**src/rtl/arb_pkg.sv**
```systemverilog
// arb_pkg: state encoding and defaults shared by the data-memory arbiter
package arb_pkg;
  typedef enum logic [1:0] {
    ARB_IDLE = 2'b00,
    ARB_USR  = 2'b01,
    ARB_ACK  = 2'b10
  } arb_state_e;
  localparam int DEF_MAX_WAIT = 4;
  localparam int WAIT_W       = 4;
endpackage

```
**src/rtl/MUX21.sv**
```systemverilog
// MUX21: two-input multiplexer, sel=1 picks d1
module MUX21 #(
  parameter int W = 1
) (
  input  logic [W-1:0] d0,
  input  logic [W-1:0] d1,
  input  logic         sel,
  output logic [W-1:0] y
);
  assign y = sel ? d1 : d0;
endmodule

```
**src/rtl/sat_counter.sv**
```systemverilog
// sat_counter: up-counter that saturates at MAX, with priority clear
module sat_counter #(
  parameter int W   = 4,
  parameter int MAX = 4
) (
  input  logic         clk,
  input  logic         rst_n,
  input  logic         clr,
  input  logic         inc,
  output logic [W-1:0] cnt
);
  logic [W-1:0] cnt_q, cnt_d;
  always_comb begin
    cnt_d = clr ? '0 : (inc && cnt_q != W'(MAX)) ? cnt_q + 1'b1 : cnt_q;
  end
  always_ff @(posedge clk or negedge rst_n) begin
    if (!rst_n) cnt_q <= '0;
    else        cnt_q <= cnt_d;
  end
  assign cnt = cnt_q;
endmodule

```
**src/rtl/dmem_arbiter.sv**
```systemverilog
// dmem_arbiter: shares the data memory between the CPU and a user port,
// stalling the CPU for the single cycle the user port owns the memory
module dmem_arbiter
  import arb_pkg::*;
#(
  parameter int ADDR_W   = 32,
  parameter int DATA_W   = 32,
  parameter int MAX_WAIT = DEF_MAX_WAIT
) (
  input  logic              clk,
  input  logic              rst_n,
  input  logic              cpu_req,
  input  logic              cpu_we,
  input  logic [ADDR_W-1:0] cpu_addr,
  input  logic [DATA_W-1:0] cpu_wdata,
  output logic [DATA_W-1:0] cpu_rdata,
  output logic              cpu_stall,
  input  logic              usr_req,
  input  logic              usr_we,
  input  logic [ADDR_W-1:0] usr_addr,
  input  logic [DATA_W-1:0] usr_wdata,
  output logic              usr_ack,
  output logic [DATA_W-1:0] usr_rdata,
  output logic              mem_we,
  output logic [ADDR_W-1:0] mem_addr,
  output logic [DATA_W-1:0] mem_wdata,
  input  logic [DATA_W-1:0] mem_rdata
);
  arb_state_e        state_q, state_d;
  logic              usr_ack_q, usr_ack_d;
  logic [DATA_W-1:0] usr_rdata_q, usr_rdata_d;
  logic [WAIT_W-1:0] wait_cnt;
  logic              grant, is_usr, cnt_clr, cnt_inc, cpu_mem_we;
  always_comb begin
    grant       = usr_req && (!cpu_req || wait_cnt == WAIT_W'(MAX_WAIT));
    is_usr      = state_q == ARB_USR;
    state_d     = is_usr ? ARB_ACK : (state_q == ARB_IDLE && grant) ? ARB_USR : ARB_IDLE;
    cnt_clr     = !usr_req || (state_q == ARB_IDLE && grant);
    cnt_inc     = state_q == ARB_IDLE && usr_req && cpu_req;
    cpu_mem_we  = cpu_req & cpu_we;
    usr_ack_d   = is_usr;
    usr_rdata_d = is_usr ? mem_rdata : usr_rdata_q;
  end
  always_ff @(posedge clk or negedge rst_n) begin
    if (!rst_n) begin
      state_q     <= ARB_IDLE;
      usr_ack_q   <= 1'b0;
      usr_rdata_q <= '0;
    end else begin
      state_q     <= state_d;
      usr_ack_q   <= usr_ack_d;
      usr_rdata_q <= usr_rdata_d;
    end
  end
  sat_counter #(.W(WAIT_W), .MAX(MAX_WAIT)) u_wait (
    .clk(clk), .rst_n(rst_n), .clr(cnt_clr), .inc(cnt_inc), .cnt(wait_cnt)
  );
  MUX21 #(.W(ADDR_W)) u_mux_addr (.d0(cpu_addr),   .d1(usr_addr),  .sel(is_usr), .y(mem_addr));
  MUX21 #(.W(DATA_W)) u_mux_wdat (.d0(cpu_wdata),  .d1(usr_wdata), .sel(is_usr), .y(mem_wdata));
  MUX21 #(.W(1))      u_mux_we   (.d0(cpu_mem_we), .d1(usr_we),    .sel(is_usr), .y(mem_we));
  assign cpu_stall = is_usr & cpu_req;
  assign cpu_rdata = mem_rdata;
  assign usr_ack   = usr_ack_q;
  assign usr_rdata = usr_rdata_q;
endmodule

```
**config.mk**
```make
export PLATFORM = asap7
export DESIGN_NAME = dmem_arbiter
export DESIGN_NICKNAME = d
export VERILOG_FILES = /design/src/rtl/arb_pkg.sv /design/src/rtl/MUX21.sv /design/src/rtl/sat_counter.sv /design/src/rtl/dmem_arbiter.sv
export SDC_FILE = /design/constraint.sdc
export NUM_CORES = 1
export LEC_CHECK = 0
export BUFFER_PORTS_ARGS = -buffer_cell BUFx2_ASAP7_75t_R
export CORE_ASPECT_RATIO = 0.9
export CORE_UTILIZATION = 35
export CORNER = BC
export CTS_BUF_LIST = BUFx8_ASAP7_75t_R BUFx16f_ASAP7_75t_R
export CTS_CLUSTER_DIAMETER = 50
export DETAILED_ROUTE_END_ITERATION = 12
export PLACE_DENSITY = 0.85
export SLEW_MARGIN = 10
export SYNTH_ARGS = -nofsm -noshare
export SYNTH_HDL_FRONTEND = slang
export SYNTH_SLANG_ARGS = --single-unit
```
**constraint.sdc**
```tcl
# times in ps, capacitances in fF
create_clock -name clk -period 140 [get_ports clk]
set_input_delay 14 -clock clk [delete_from_list [all_inputs] [get_ports clk]]
set_output_delay 14 -clock clk [all_outputs]
set_load 0.5 [all_outputs]
```
Yosys cells after proc, flatten, opt, wreduce, memory -nomap -nowiden

Cells that the tools add are included.

Reduce and logical (&&, ||, !) cells: 11
Add/sub/neg operators: 1
Multiplexer cells: 7
Equality and inequality tests: 3
Bitwise operators: 2

Operators by type and width:

| kind                  | number |
|---|---|
| $mux W32              | 2 |
| $mux W4               | 2 |
| $logic_and A1 B1 Y1   | 5 |
| $add A4 B1 Y4 const B | 1 |
| $eq A4 B3 Y1 const B  | 1 |
| $ne A4 B3 Y1 const B  | 1 |
| $and A1 B1 Y1         | 2 |
| $eq A2 B1 Y1 const B  | 1 |
| $logic_not A1 Y1      | 2 |
| $logic_not A2 Y1      | 1 |
| $logic_or A1 B1 Y1    | 2 |
| $mux W1               | 2 |
| $mux W2               | 1 |
| $reduce_bool A2 Y1    | 1 |

Logic and storage cells: 28
Bits of input ports: 166
Bits in registers: 39

Depth between registers and ports, before layout

Gate-level depths: netlist of the first run.

Depth in word-level cells: 6
Depth in mapped cells: 5
Mapped depth without buffers: 4

Hierarchy

A second synthesis of the first run with hierarchy kept.

Cells, all modules: 356
Area total of the unflattened synthesis: 42.574 µm²

Modules (own cells, without submodules):

| module                 | cells each | area each (µm²) | instances |
|---|---|---|---|
| dmem_arbiter           | 187        | 24.976          | 1 |
| MUX21 (u_mux_addr ...) | 71         | 6.882           | 2 |
| sat_counter            | 24         | 3.543           | 1 |
| MUX21 (u_mux_we)       | 3          | 0.292           | 1 |

Worst setup path after synthesis of the first run

No wires, ideal clock.

Path type: register -> output
From: reg state_q[0]
To: out mem_addr[0]
Required time: 126.0 ps
Cell stages (with the launch flop): 6
Setup slack: -11.2 ps
Buffers on the path: 2
Arrival time: 137.2 ps
Cells stage by stage: DFFASRHQNx1 -> INVx3 -> BUFx3 -> BUFx2 -> AND3x1 -> AO21x2

Word-level cells in the longest chain between the ends: 2

Ends and longest elaborated chain:

| element                | line               | text |
|---|---|---|
| start, declared        | dmem_arbiter.sv:29 | `arb_state_e state_q, state_d;` |
| start signal, assigned | dmem_arbiter.sv:50 | `state_q <= state_d;` |
| $eq A2 B1 Y1           | dmem_arbiter.sv:36 | `is_usr = state_q == ARB_USR;` |
| $mux W32               | MUX21.sv:10        | `assign y = sel ? d1 : d0;` |
| end, declared          | dmem_arbiter.sv:25 | `output logic [ADDR_W-1:0] mem_addr,` |

Every way passes these cells.

Worst setup path in the final report of the first run

From: reg state_q[0]
To: out mem_addr[28]

The elaborated chain is that of the path after synthesis.

==> summary.md, run 1 <==
| Metric | Value |
|---|---|
| Inserted Diodes | `0` |
| Synth Register Bits | `38` |
| H-Tree Level Count | `2` |
| PwrDens | `approximately 22000 nW/um^2` |
| Layout cell share with drive strength beyond 1 | `55.8%` |
| Grt ovf | `0` |
| Peak Freq | `5060 MHz` |
| I/O pin count | `297` |
| Core Area | `between 100 and 150 sq um` |
| Area after DPL | `between 60 and 70 sq um` |
| Kind of critical path | `reg2out` |
| Tot Pwr | `1.51 mW` |
| Hold Path Class | `in2reg` |
| Tmin final | `between 150 and 200 ps` |
| Root Driver | `BUFx8` |
| Filler instances | `598` |
| Clock skew | `1.75 ps` |
| Worst EP required | `126 ps` |
| Status | `finished, violations left` |
| Nets | `between 800 and 900` |
| WL M4 | `259 um` |
| Leakage Power | `41.1 nW` |
| Critical Path AT | `184 ps` |
| Area delta synth->final | `69.5%` |
| Final WS setup | `-57.8 ps` |
| Hold_sp | `mem_rdata[10]` |
| Clk sink count | `38` |
| Die Wd | `between 10 and 15 um` |
| Post-DP HPWL | `1260 um` |
| Initial Util | `between 30 and 40%` |
| Place WS | `-19.3 ps` |
| Mean Syn Cell Area | `0.113 sq um` |
| CP startpoint | `state_q[0]` |
| Design Area, Final | `about 69 sq um` |
| 1st-pass router iterations | `3` |
| CTS tree | `done` |
| Clk slew on worst S/H paths | `12 ps` |
| Crit path to | `mem_addr[28]` |
| Vias in the first global route | `~4600` |
| Synth Instances | `360` |
| Max-Cap Viols | `0` |
| Final setup viols | `102` |
| Vias | `roughly 4800` |
| RePlAce Congestion | `just over 0.6` |
| Longest Clk Path Bufs | `2` |
| Site Rows | `37` |
| Pin count of the biggest net entering global routing | `56` |
| Worst Path Max Fanout | `55` |
| Worst VDD drop | `6.58 mV` |
| Yosys warning count | `1` |
| R2R Setup Slk | `-33 ps` |
| # DRC | `0` |
| Chip height | `roughly 12 um` |
| WL M3 | `679 um` |
| Total wire length | `between 1500 and 2000 um` |
| Post-layout util | `between 60 and 70%` |
| R2R depth | `7` |
| Final hold vios | `0` |
| Worst r2r src | `state_q[0]` |
| Num CTS Buffers | `5` |
| Vias per cell | `6.30` |
| Worst skew pair latency | `36 ps` |
| WL M2 | `472 um` |
| RSZ-0062 raised after global routing | `true` |
| Endpoint class of the critical path | `output port` |
| GRT Util Overall | `10.7%` |
| Port bufs | `296` |
| Slew Limit Headroom | `83.3%` |
| Failing checks | `negative setup slack` |
| Post-Syn Area | `40.8 sq um` |
| First-pass GRT wire length | `2250 um` |
| Register area share after synthesis | `35.3%` |
| Worst-Margin Slew | `roughly 53 ps` |
| Area of the multi-input gates | `19.9 sq um` |
| Yosys cell types | `23` |
| Final period util | `141%` |
| Antenna-violating nets left | `0` |
| Total Die Area | `164 sq um` |
| Final max-slew violation count | `0` |
| FF-to-FF End | `usr_rdata[13]` |
| Startpoint class of the critical path | `flop` |
| Iter 0 DRT Violations | `49` |
| Storage element area | `roughly 14 sq um` |
| Mean routed wirelength per cell | `2.05 um` |
timing repair:
action | in CTS | in global routing
hold buffers | 4 | 0
setup buffers | 11 | 0
pin swaps | 40 | 10
gates cloned | 3 | 1
gates resized for setup | 60 | 28
endpoints found under the hold margin | 24 | 0
endpoints found under the setup margin | 100 | 104
kinds of logic after synthesis:
| family | share of synthesized area, % |
|---|---|
| AO/OA/AOI/OAI | 24.1 |
| buffers and inverters | 16.1 |
| flip-flops | 35.3 |
| other | 0.107 |
| AND/OR/NAND/NOR | 24.4 |
metrics by stage:
step	instances	hold WS, ps	TNS [ps]
after floorplan	397	-2.90	-30.5
after global placement	729	25.6	-923
after detailed placement	729	26.6	-1042
after CTS	755	0.206	-4270
after global routing	755	0.171	-5005
final	755	0.478	-4336
where the power goes:
group	internal (mW)	switching, mW
logic	0.442	0.288
registers	0.437	0.0271
clock network	0.170	0.146
total	1.05	0.462
synthesized netlist by cell type:
master        n  area (sq um)
AO32x1        1         0.117
AND2x4        1         0.146
AO21x1       78          6.82
INVx1        37          1.62
AO22x1        1         0.131
AOI21x1       1         0.117
TIEHIx1       1        0.0437
INVx3         1        0.0729
OR3x1         2         0.175
AND3x1       98          8.57
AND4x1        2         0.204
OA31x2        1         0.219
NOR2x1        4         0.350
OA21x2        6         0.612
AO21x2       18          1.84
BUFx2        57          4.16
DFFASRHQNx1  38          14.4
NAND2x2       1         0.146
BUFx3         6         0.525
INVx2         1        0.0583
BUFx6f        1         0.146
NAND2x1       3         0.262
AND2x2        1        0.0875
worst min path at each step:
| stage | endpoint | slack [ps] | cells past startpoint |
|---|---|---|---|
| floorplan | state_q[0] | -3 | 0 |
| finish | usr_rdata[10] | 0.5 | 3 |
| CTS | usr_rdata[22] | 0.2 | 3 |
| detailed placement | usr_rdata[22] | 27 | 1 |
| global route | usr_rdata[23] | 0.2 | 3 |
| global placement | usr_rdata[22] | 26 | 1 |
layout make-up:
| class | count | share of cell area, % |
|---|---|---|
| clock buffer | 5 | 1.26 |
| clock inverter | 3 | 0.274 |
| inverter | 39 | 2.57 |
| multi-input combinational | 218 | 28.7 |
| sequential | 38 | 20.8 |
| tap | 74 | 3.12 |
| tie | 38 | 2.40 |
| timing repair buffer | 340 | 40.8 |
per-layer routing:
| layer | vias up | track usage, % | part of all wire [%] |
|---|---|---|---|
| M5 | 0 | 5.20 | 8.8 |
| M4 | 155 | 5.66 | 17 |
| M3 | 492 | 20.8 | 44 |
| M6 | 0 | 0 | 0 |
| M2 | 2316 | 21.1 | 31 |
| M7 | - | 0 | 0 |
| M1 | 1791 | - | - |
state kept, by name, summed over array words and instances (netlist names):
register    cells
usr_rdata      32
u_wait.cnt      4
state_q         2
worst max-delay path: stages, from the launching register on:
cell and delay (ps):
DFFASRHQNx1 48, INVx3 14, BUFx24 25, AND3x1 20
AO21x1 17, BUFx3 13
placed cells by master (no fill, tap or decap):
| cell type | netlist | final |
|---|---|---|
| BUFx2 | 57 | 246 |
| AND3x1 | 98 | 98 |
| AO21x1 | 78 | 78 |
| BUFx3 | 6 | 70 |
| DFFASRHQNx1 | 38 | 38 |
| TIEHIx1 | 1 | 38 |
| INVx1 | 37 | 36 |
| BUFx6f | 1 | 19 |
| AO21x2 | 18 | 18 |
| OA21x2 | 6 | 6 |
| BUFx8 | 0 | 5 |
| NOR2x1 | 4 | 4 |
| INVx3 | 1 | 3 |
| INVx2 | 1 | 3 |
| BUFx12f | 0 | 3 |
| NAND2x2 | 1 | 2 |
| NAND2x1 | 3 | 2 |
| OR3x1 | 2 | 2 |
| AND4x1 | 2 | 2 |
| OA31x2 | 1 | 1 |
| AND2x4 | 1 | 1 |
| AO22x1 | 1 | 1 |
| AOI21x1 | 1 | 1 |
| AND2x2 | 1 | 1 |
| AO32x1 | 1 | 1 |
| BUFx10 | 0 | 1 |
| BUFx24 | 0 | 1 |
No activity file was read; power rests on OpenSTA's default activity.
==> run 2, diff against run 1 <==
PLACE_DENSITY = default   (was 0.85)
PLACE_DENSITY_LB_ADDON = 0.25   (was default)
==> summary.md, run 2 (synthesis results as in run 1) <==
| Metric | Value |
|---|---|
| Status | `finished, violations left` |
| Failing checks | `negative hold slack, negative setup slack` |
| Mean routed wirelength per cell | `2.00 um (-2.5%)` |
| Grt ovf | `0 (unchanged)` |
| H-Tree Level Count | `2 (unchanged)` |
| Design Area, Final | `67.8 sq um (-2.0%)` |
| RSZ-0062 raised after global routing | `true` |
| Vias in the first global route | `4415 (-4.0%)` |
| Final period util | `141% (-0.54 points)` |
| Core Area | `113 sq um (unchanged)` |
| Final Non-Filler Cells | `750 (-0.66%)` |
| WL M3 | `647 um (-4.7%)` |
| Chip height | `12.2 um (unchanged)` |
| Inserted Diodes | `0 (unchanged)` |
| Startpoint class of the critical path | `flop` |
| WL M4 | `220 um (-15%)` |
| CTS tree | `done` |
| Max reg flops | `32 (unchanged)` |
| Placed Instances | `729 (unchanged)` |
| Final max-slew violation count | `0 (unchanged)` |
| Total wire length | `1500 um (-3.2%)` |
| Most common cell after layout, fill and taps aside | `BUFx2` |
| Worst skew pair latency | `37 ps (about the same)` |
| Final setup viols | `101 (-0.98%)` |
| GRT Util Overall | `10.4% (-0.28 points)` |
| Post-layout util | `59.9% (-1.2 points)` |
| Hold Path Class | `in2async` |
| Root Driver | `BUFx8` |
| WL M2 | `489 um (+3.6%)` |
| Kind of critical path | `reg2out` |
| Area after DPL | `64.2 sq um (-0.63%)` |
| Total Die Area | `164 sq um (unchanged)` |
| Peak Freq | `5080 MHz (+0.38%)` |
| Die Wd | `13.4 um (unchanged)` |
| First-pass GRT wire length | `2210 um (-1.8%)` |
| Fin Hold WS | `-4.70 ps (-5.17 ps)` |
| Iter 0 DRT Violations | `123 (+150%)` |
| I/O pin count | `297 (unchanged)` |
| Vias | `4749 (-0.11%)` |
| Nets | `841 (-0.59%)` |
| Antenna-violating nets left | `0 (unchanged)` |
| Area delta synth->final | `66.1%` |
| Initial Util | `36.0% (unchanged)` |
| Vias per cell | `6.33 (+0.56%)` |
| Final hold vios | `4 (+4)` |
| Leakage Power | `39.1 nW (-4.9%)` |
| RePlAce Congestion | `0.589 (-3.0%)` |
| Tmin final | `197 ps (-0.758 ps)` |
| Pin count of the biggest net entering global routing | `39 (-30%)` |
| Final WS setup | `-57.0 ps (+0.758 ps)` |
| Port bufs | `296 (unchanged)` |
| Tot Pwr | `1.50 mW (-0.63%)` |
| Worst-Margin Slew | `143 ps (+89.3 ps)` |
| Worst EP required | `126 ps (about the same)` |
| Clock skew | `2.09 ps (+0.338 ps)` |
| Post-DP HPWL | `1210 um (-4.3%)` |
| Worst Path Max Fanout | `30 (-45%)` |
| Num CTS Buffers | `5 (unchanged)` |
| Worst VDD drop | `7.54 mV (+15%)` |
| PwrDens | `22100 nW/um^2 (+1.4%)` |
| Clk slew on worst S/H paths | `12 ps (about the same)` |
| Site Rows | `37 (unchanged)` |
| CP startpoint | `state_q[1]` |
| Endpoint class of the critical path | `output port` |
| Most frequent cells in the layout | `BUFx2 (294), AND3x1 (98), AO21x1 (78)` |
| Longest Clk Path Bufs | `2 (unchanged)` |
| Layout cell share with drive strength beyond 1 | `55.2% (-0.62 points)` |
| Final setup TNS | `-3804 ps (+533 ps)` |
| Critical Path AT | `183 ps (about the same)` |
| 1st-pass router iterations | `3 (unchanged)` |
| Worst r2r src | `state_q[1]` |
| Clk sink count | `38 (unchanged)` |
| R2R depth | `7 (unchanged)` |
| Place WS | `-15.5 ps (+3.79 ps)` |
| Slew Limit Headroom | `55.4% (-28 points)` |
| Max-Cap Viols | `0 (unchanged)` |
| # DRC | `0 (unchanged)` |
==> run 2: cell count changes in the layout (fill, tap and decap cells not counted), moves of 2 or more <==
cell,previous run,this run
BUFx3,70,20
BUFx12f,3,5
BUFx6f,19,14
BUFx2,246,294
INVx3,3,1
==> run 2: where the power goes <==
group	leakage, nW	switching, mW	total (mW)	internal (mW)
sequential	4.27	0.0257	0.463	0.437
combinational	33.9	0.282	0.699	0.416
clock	0.962	0.141	0.339	0.198
total	39.1	0.449	1.50	1.05
==> run 2: path summary, 6_finish.rpt <==
kind	endpoint	slack [ps]
worst max-delay path	mem_addr[28]	-57
worst min-delay path	usr_rdata[16]	-5
worst max register to register	u_wait.cnt[2]	-34
worst min register to register	usr_rdata[3]	48
max in group asynchronous	usr_rdata[3]	110
min in group clk	usr_rdata[7]	0.1
==> run 2: what timing repair did <==
item,CTS,global route
endpoints found under the hold margin,5,0
hold buffers,1,0
cloned,1,1
setup endpoints to repair,100,103
gates resized for setup,11,17
pin swaps,3,3
setup buffers,2,9
==> run 2: layer usage <==
layer	share of wire, %	track usage [%]	vias up
M1	-	-	1781
M2	33	21.9	2345
M3	43	19.9	465
M4	15	4.73	158
M5	9.4	4.94	0
M6	0	0	0
M7	0	0	-
==> run 2: final cells by class <==
cell class	count	area [sq um]
Clock buffer	6	1.05
Clock inverter	2	0.102
Fill cell	634	45.5
Inverter	39	1.79
Multi-Input combinational cell	218	19.8
Sequential cell	38	14.4
Tap cell	74	2.16
Tie cell	38	1.66
Timing Repair Buffer	335	26.8
==> run 2: critical path, cell delays in order (launching register included) <==
cell and delay, ps:
DFFASRHQNx1 46, BUFx3 19, NAND2x2 16, BUFx6f 23, AO21x1 20, BUFx2 14
==> run 3, diff against run 2 <==
CORE_UTILIZATION = 36   (was 35)
==> summary.md, run 3 (synthesis results as in run 1) <==
| Metric | Value |
|---|---|
| Worst EP required | `126 ps (about the same)` |
| Peak Freq | `5170 MHz (+1.9%)` |
| Vias per cell | `6.24 (-1.5%)` |
| Leakage Power | `40.4 nW (+3.1%)` |
| Site Rows | `37 (unchanged)` |
| Layout cell share with drive strength beyond 1 | `55.8% (+0.65 points)` |
| Final setup viols | `96 (-5.0%)` |
| Port bufs | `296 (unchanged)` |
| Endpoint class of the critical path | `output port` |
| Clk sink count | `38 (unchanged)` |
| WL M2 | `470 um (-3.9%)` |
| Longest Clk Path Bufs | `2 (unchanged)` |
| Vias in the first global route | `4549 (+3.0%)` |
| R2R Setup Slk | `-33 ps (about the same)` |
| Storage element area | `14.4 sq um (unchanged)` |
| FF-to-FF End | `usr_rdata[22]` |
| Num CTS Buffers | `5 (unchanged)` |
| Place WS | `-14.8 ps (+0.691 ps)` |
| Most frequent cells in the layout | `BUFx2 (278), AND3x1 (98), AO21x1 (78)` |
| Inserted Diodes | `0 (unchanged)` |
| Worst r2r src | `state_q[0]` |
| Max reg flops | `32 (unchanged)` |
| Clock skew | `1.88 ps (-0.213 ps)` |
| RSZ-0062 raised after global routing | `true` |
| H-Tree Level Count | `2 (unchanged)` |
| Worst Path Max Fanout | `38 (+27%)` |
| Critical Path AT | `179 ps (-4 ps)` |
| Hold Path Stages | `3` |
| Area of the multi-input gates | `19.8 sq um (unchanged)` |
| I/O pin count | `297 (unchanged)` |
| Cell with the largest stage delay on the worst path | `DFFASRHQNx1` |
| Hold_sp | `mem_rdata[7]` |
| 1st-pass router iterations | `4 (+1)` |
| Core Area | `112 sq um (-1.4%)` |
| Final max-slew violation count | `0 (unchanged)` |
| Final WS setup | `-53.3 ps (+3.77 ps)` |
| Slew Limit Headroom | `60.2% (+4.8 points)` |
| Root Driver | `BUFx8` |
| Area delta synth->final | `69.6%` |
| R2R depth | `7 (unchanged)` |
| Worst-path cell chain | `INVx3 > BUFx10 > AND3x1 > AO21x1 > BUFx2` |
| PwrDens | `22100 nW/um^2 (about the same)` |
| Hold EP | `usr_rdata[7]` |
| Antenna-violating nets left | `0 (unchanged)` |
| Status | `finished, violations left` |
| Final period util | `138% (-2.7 points)` |
| Total Die Area | `160 sq um (-2.4%)` |
| Vias | `4742 (-0.15%)` |
| Most common cell after layout, fill and taps aside | `BUFx2` |
| # DRC | `0 (unchanged)` |
| Hold Path Class | `in2reg` |
| Iter 0 DRT Violations | `59 (-52%)` |
| Kind of critical path | `reg2out` |
| Worst path max stage delay | `48 ps (+2 ps)` |
| GRT Util Overall | `10.5% (+0.083 points)` |
| Worst VDD drop | `7.93 mV (+5.2%)` |
| Initial Util | `36.6% (+0.52 points)` |
| Die Wd | `13.2 um (-1.2%)` |
| CTS tree | `done` |
| Chip height | `12.1 um (-1.2%)` |
| First-pass GRT wire length | `2210 um (-0.36%)` |
| Pin count of the biggest net entering global routing | `39 (unchanged)` |
| Clk slew on worst S/H paths | `13 ps (about the same)` |
| Worst-Margin Slew | `127 ps (-15.4 ps)` |
| Failing checks | `negative setup slack` |
| Filler instances | `629 (-0.79%)` |
| Nets | `851 (+1.2%)` |
| Tot Pwr | `1.53 mW (+2.1%)` |
| RePlAce Congestion | `0.560 (-4.9%)` |
| Startpoint class of the critical path | `flop` |
| WL M3 | `605 um (-6.5%)` |
| Mean routed wirelength per cell | `1.90 um (-4.7%)` |
| Total wire length | `1450 um (-3.4%)` |
| Grt ovf | `0 (unchanged)` |
| Tmin final | `193 ps (-3.77 ps)` |
| Max-Cap Viols | `0 (unchanged)` |
| Final hold vios | `0 (-4)` |
| WL M4 | `227 um (+3.2%)` |
| Worst skew pair latency | `36 ps (about the same)` |
| Post-DP HPWL | `1180 um (-2.3%)` |
## run 3: cell types whose count changed in the layout (fill, tap and decap cells not counted)
cell,change
BUFx6f,+2
BUFx4f,+1
BUFx2,-16
BUFx12f,+1
BUFx4,-1
BUFx3,+23
## run 3: layer usage
metal  share of wire [%]  up-vias  track usage, %
M3                    42      468            18.9
M7                     0        -               0
M1                     -     1801               -
M2                    32     2313            22.3
M6                     0        0               0
M4                    16      160            5.32
M5                    10        0            5.74
## run 3: worst max-delay path by stage
stage,startpoint,end,slack [ps],cells after the start
5_1_grt,state_q[0],mem_addr[29],-59,5
2_1_floorplan,state_q[1],u_wait.cnt[3],-5,5
6_report,state_q[0],mem_addr[29],-53,5
3_3_place_gp,state_q[1],u_wait.cnt[2],-13,5
3_5_place_dp,state_q[1],u_wait.cnt[2],-15,5
4_1_cts,state_q[0],mem_wdata[13],-51,5
## run 3: per-stage QoR
| stage | cells | TNS, ps | instance area (sq um) | utilization, % | hold WS [ps] |
|---|---|---|---|---|---|
| 6_report | 760 | -3939 | 69.2 | 62.0 | 0.00592 |
| 5_1_grt | 760 | -4527 | 69.2 | 62.0 | 0.0598 |
| 4_1_cts | 749 | -3671 | 68.2 | 61.0 | 0.0446 |
| 3_5_place_dp | 729 | -886 | 64.4 | 57.7 | 32.9 |
| 3_3_place_gp | 729 | -750 | 64.4 | 57.7 | 33.1 |
| 2_1_floorplan | 397 | -30.5 | 43.1 | - | -2.90 |
## run 3: power by group
group          leakage (nW)  internal (mW)  total (mW)  switching, mW
clock                  1.01          0.200       0.352          0.152
combinational          35.1          0.434       0.717          0.283
sequential             4.27          0.437       0.464         0.0266
## run 3: worst max-delay path, delay by kind of cell, from the launching register on
kind            cells  cell delay, ps
buf+inv             3              52
flops               1              48
simple gates        1              21
compound gates      1              13
## run 3: area by class of cell
type                            count  area share (%)
Inverter                           39            2.53
Timing Repair Buffer              345            40.8
Tie cell                           38            2.40
Clock inverter                      2           0.211
Sequential cell                    38            20.8
Tap cell                           74            3.12
Multi-Input combinational cell    218            28.6
Clock buffer                        6            1.52
## run 3: timing repair
item                       CTS  global route
hold endpoints to repair     5             9
gates cloned                 3             1
pin swaps                    7             5
hold buffers                 1             9
setup buffers                9             1
setup endpoints to repair  100           105
gates resized for setup     41            10
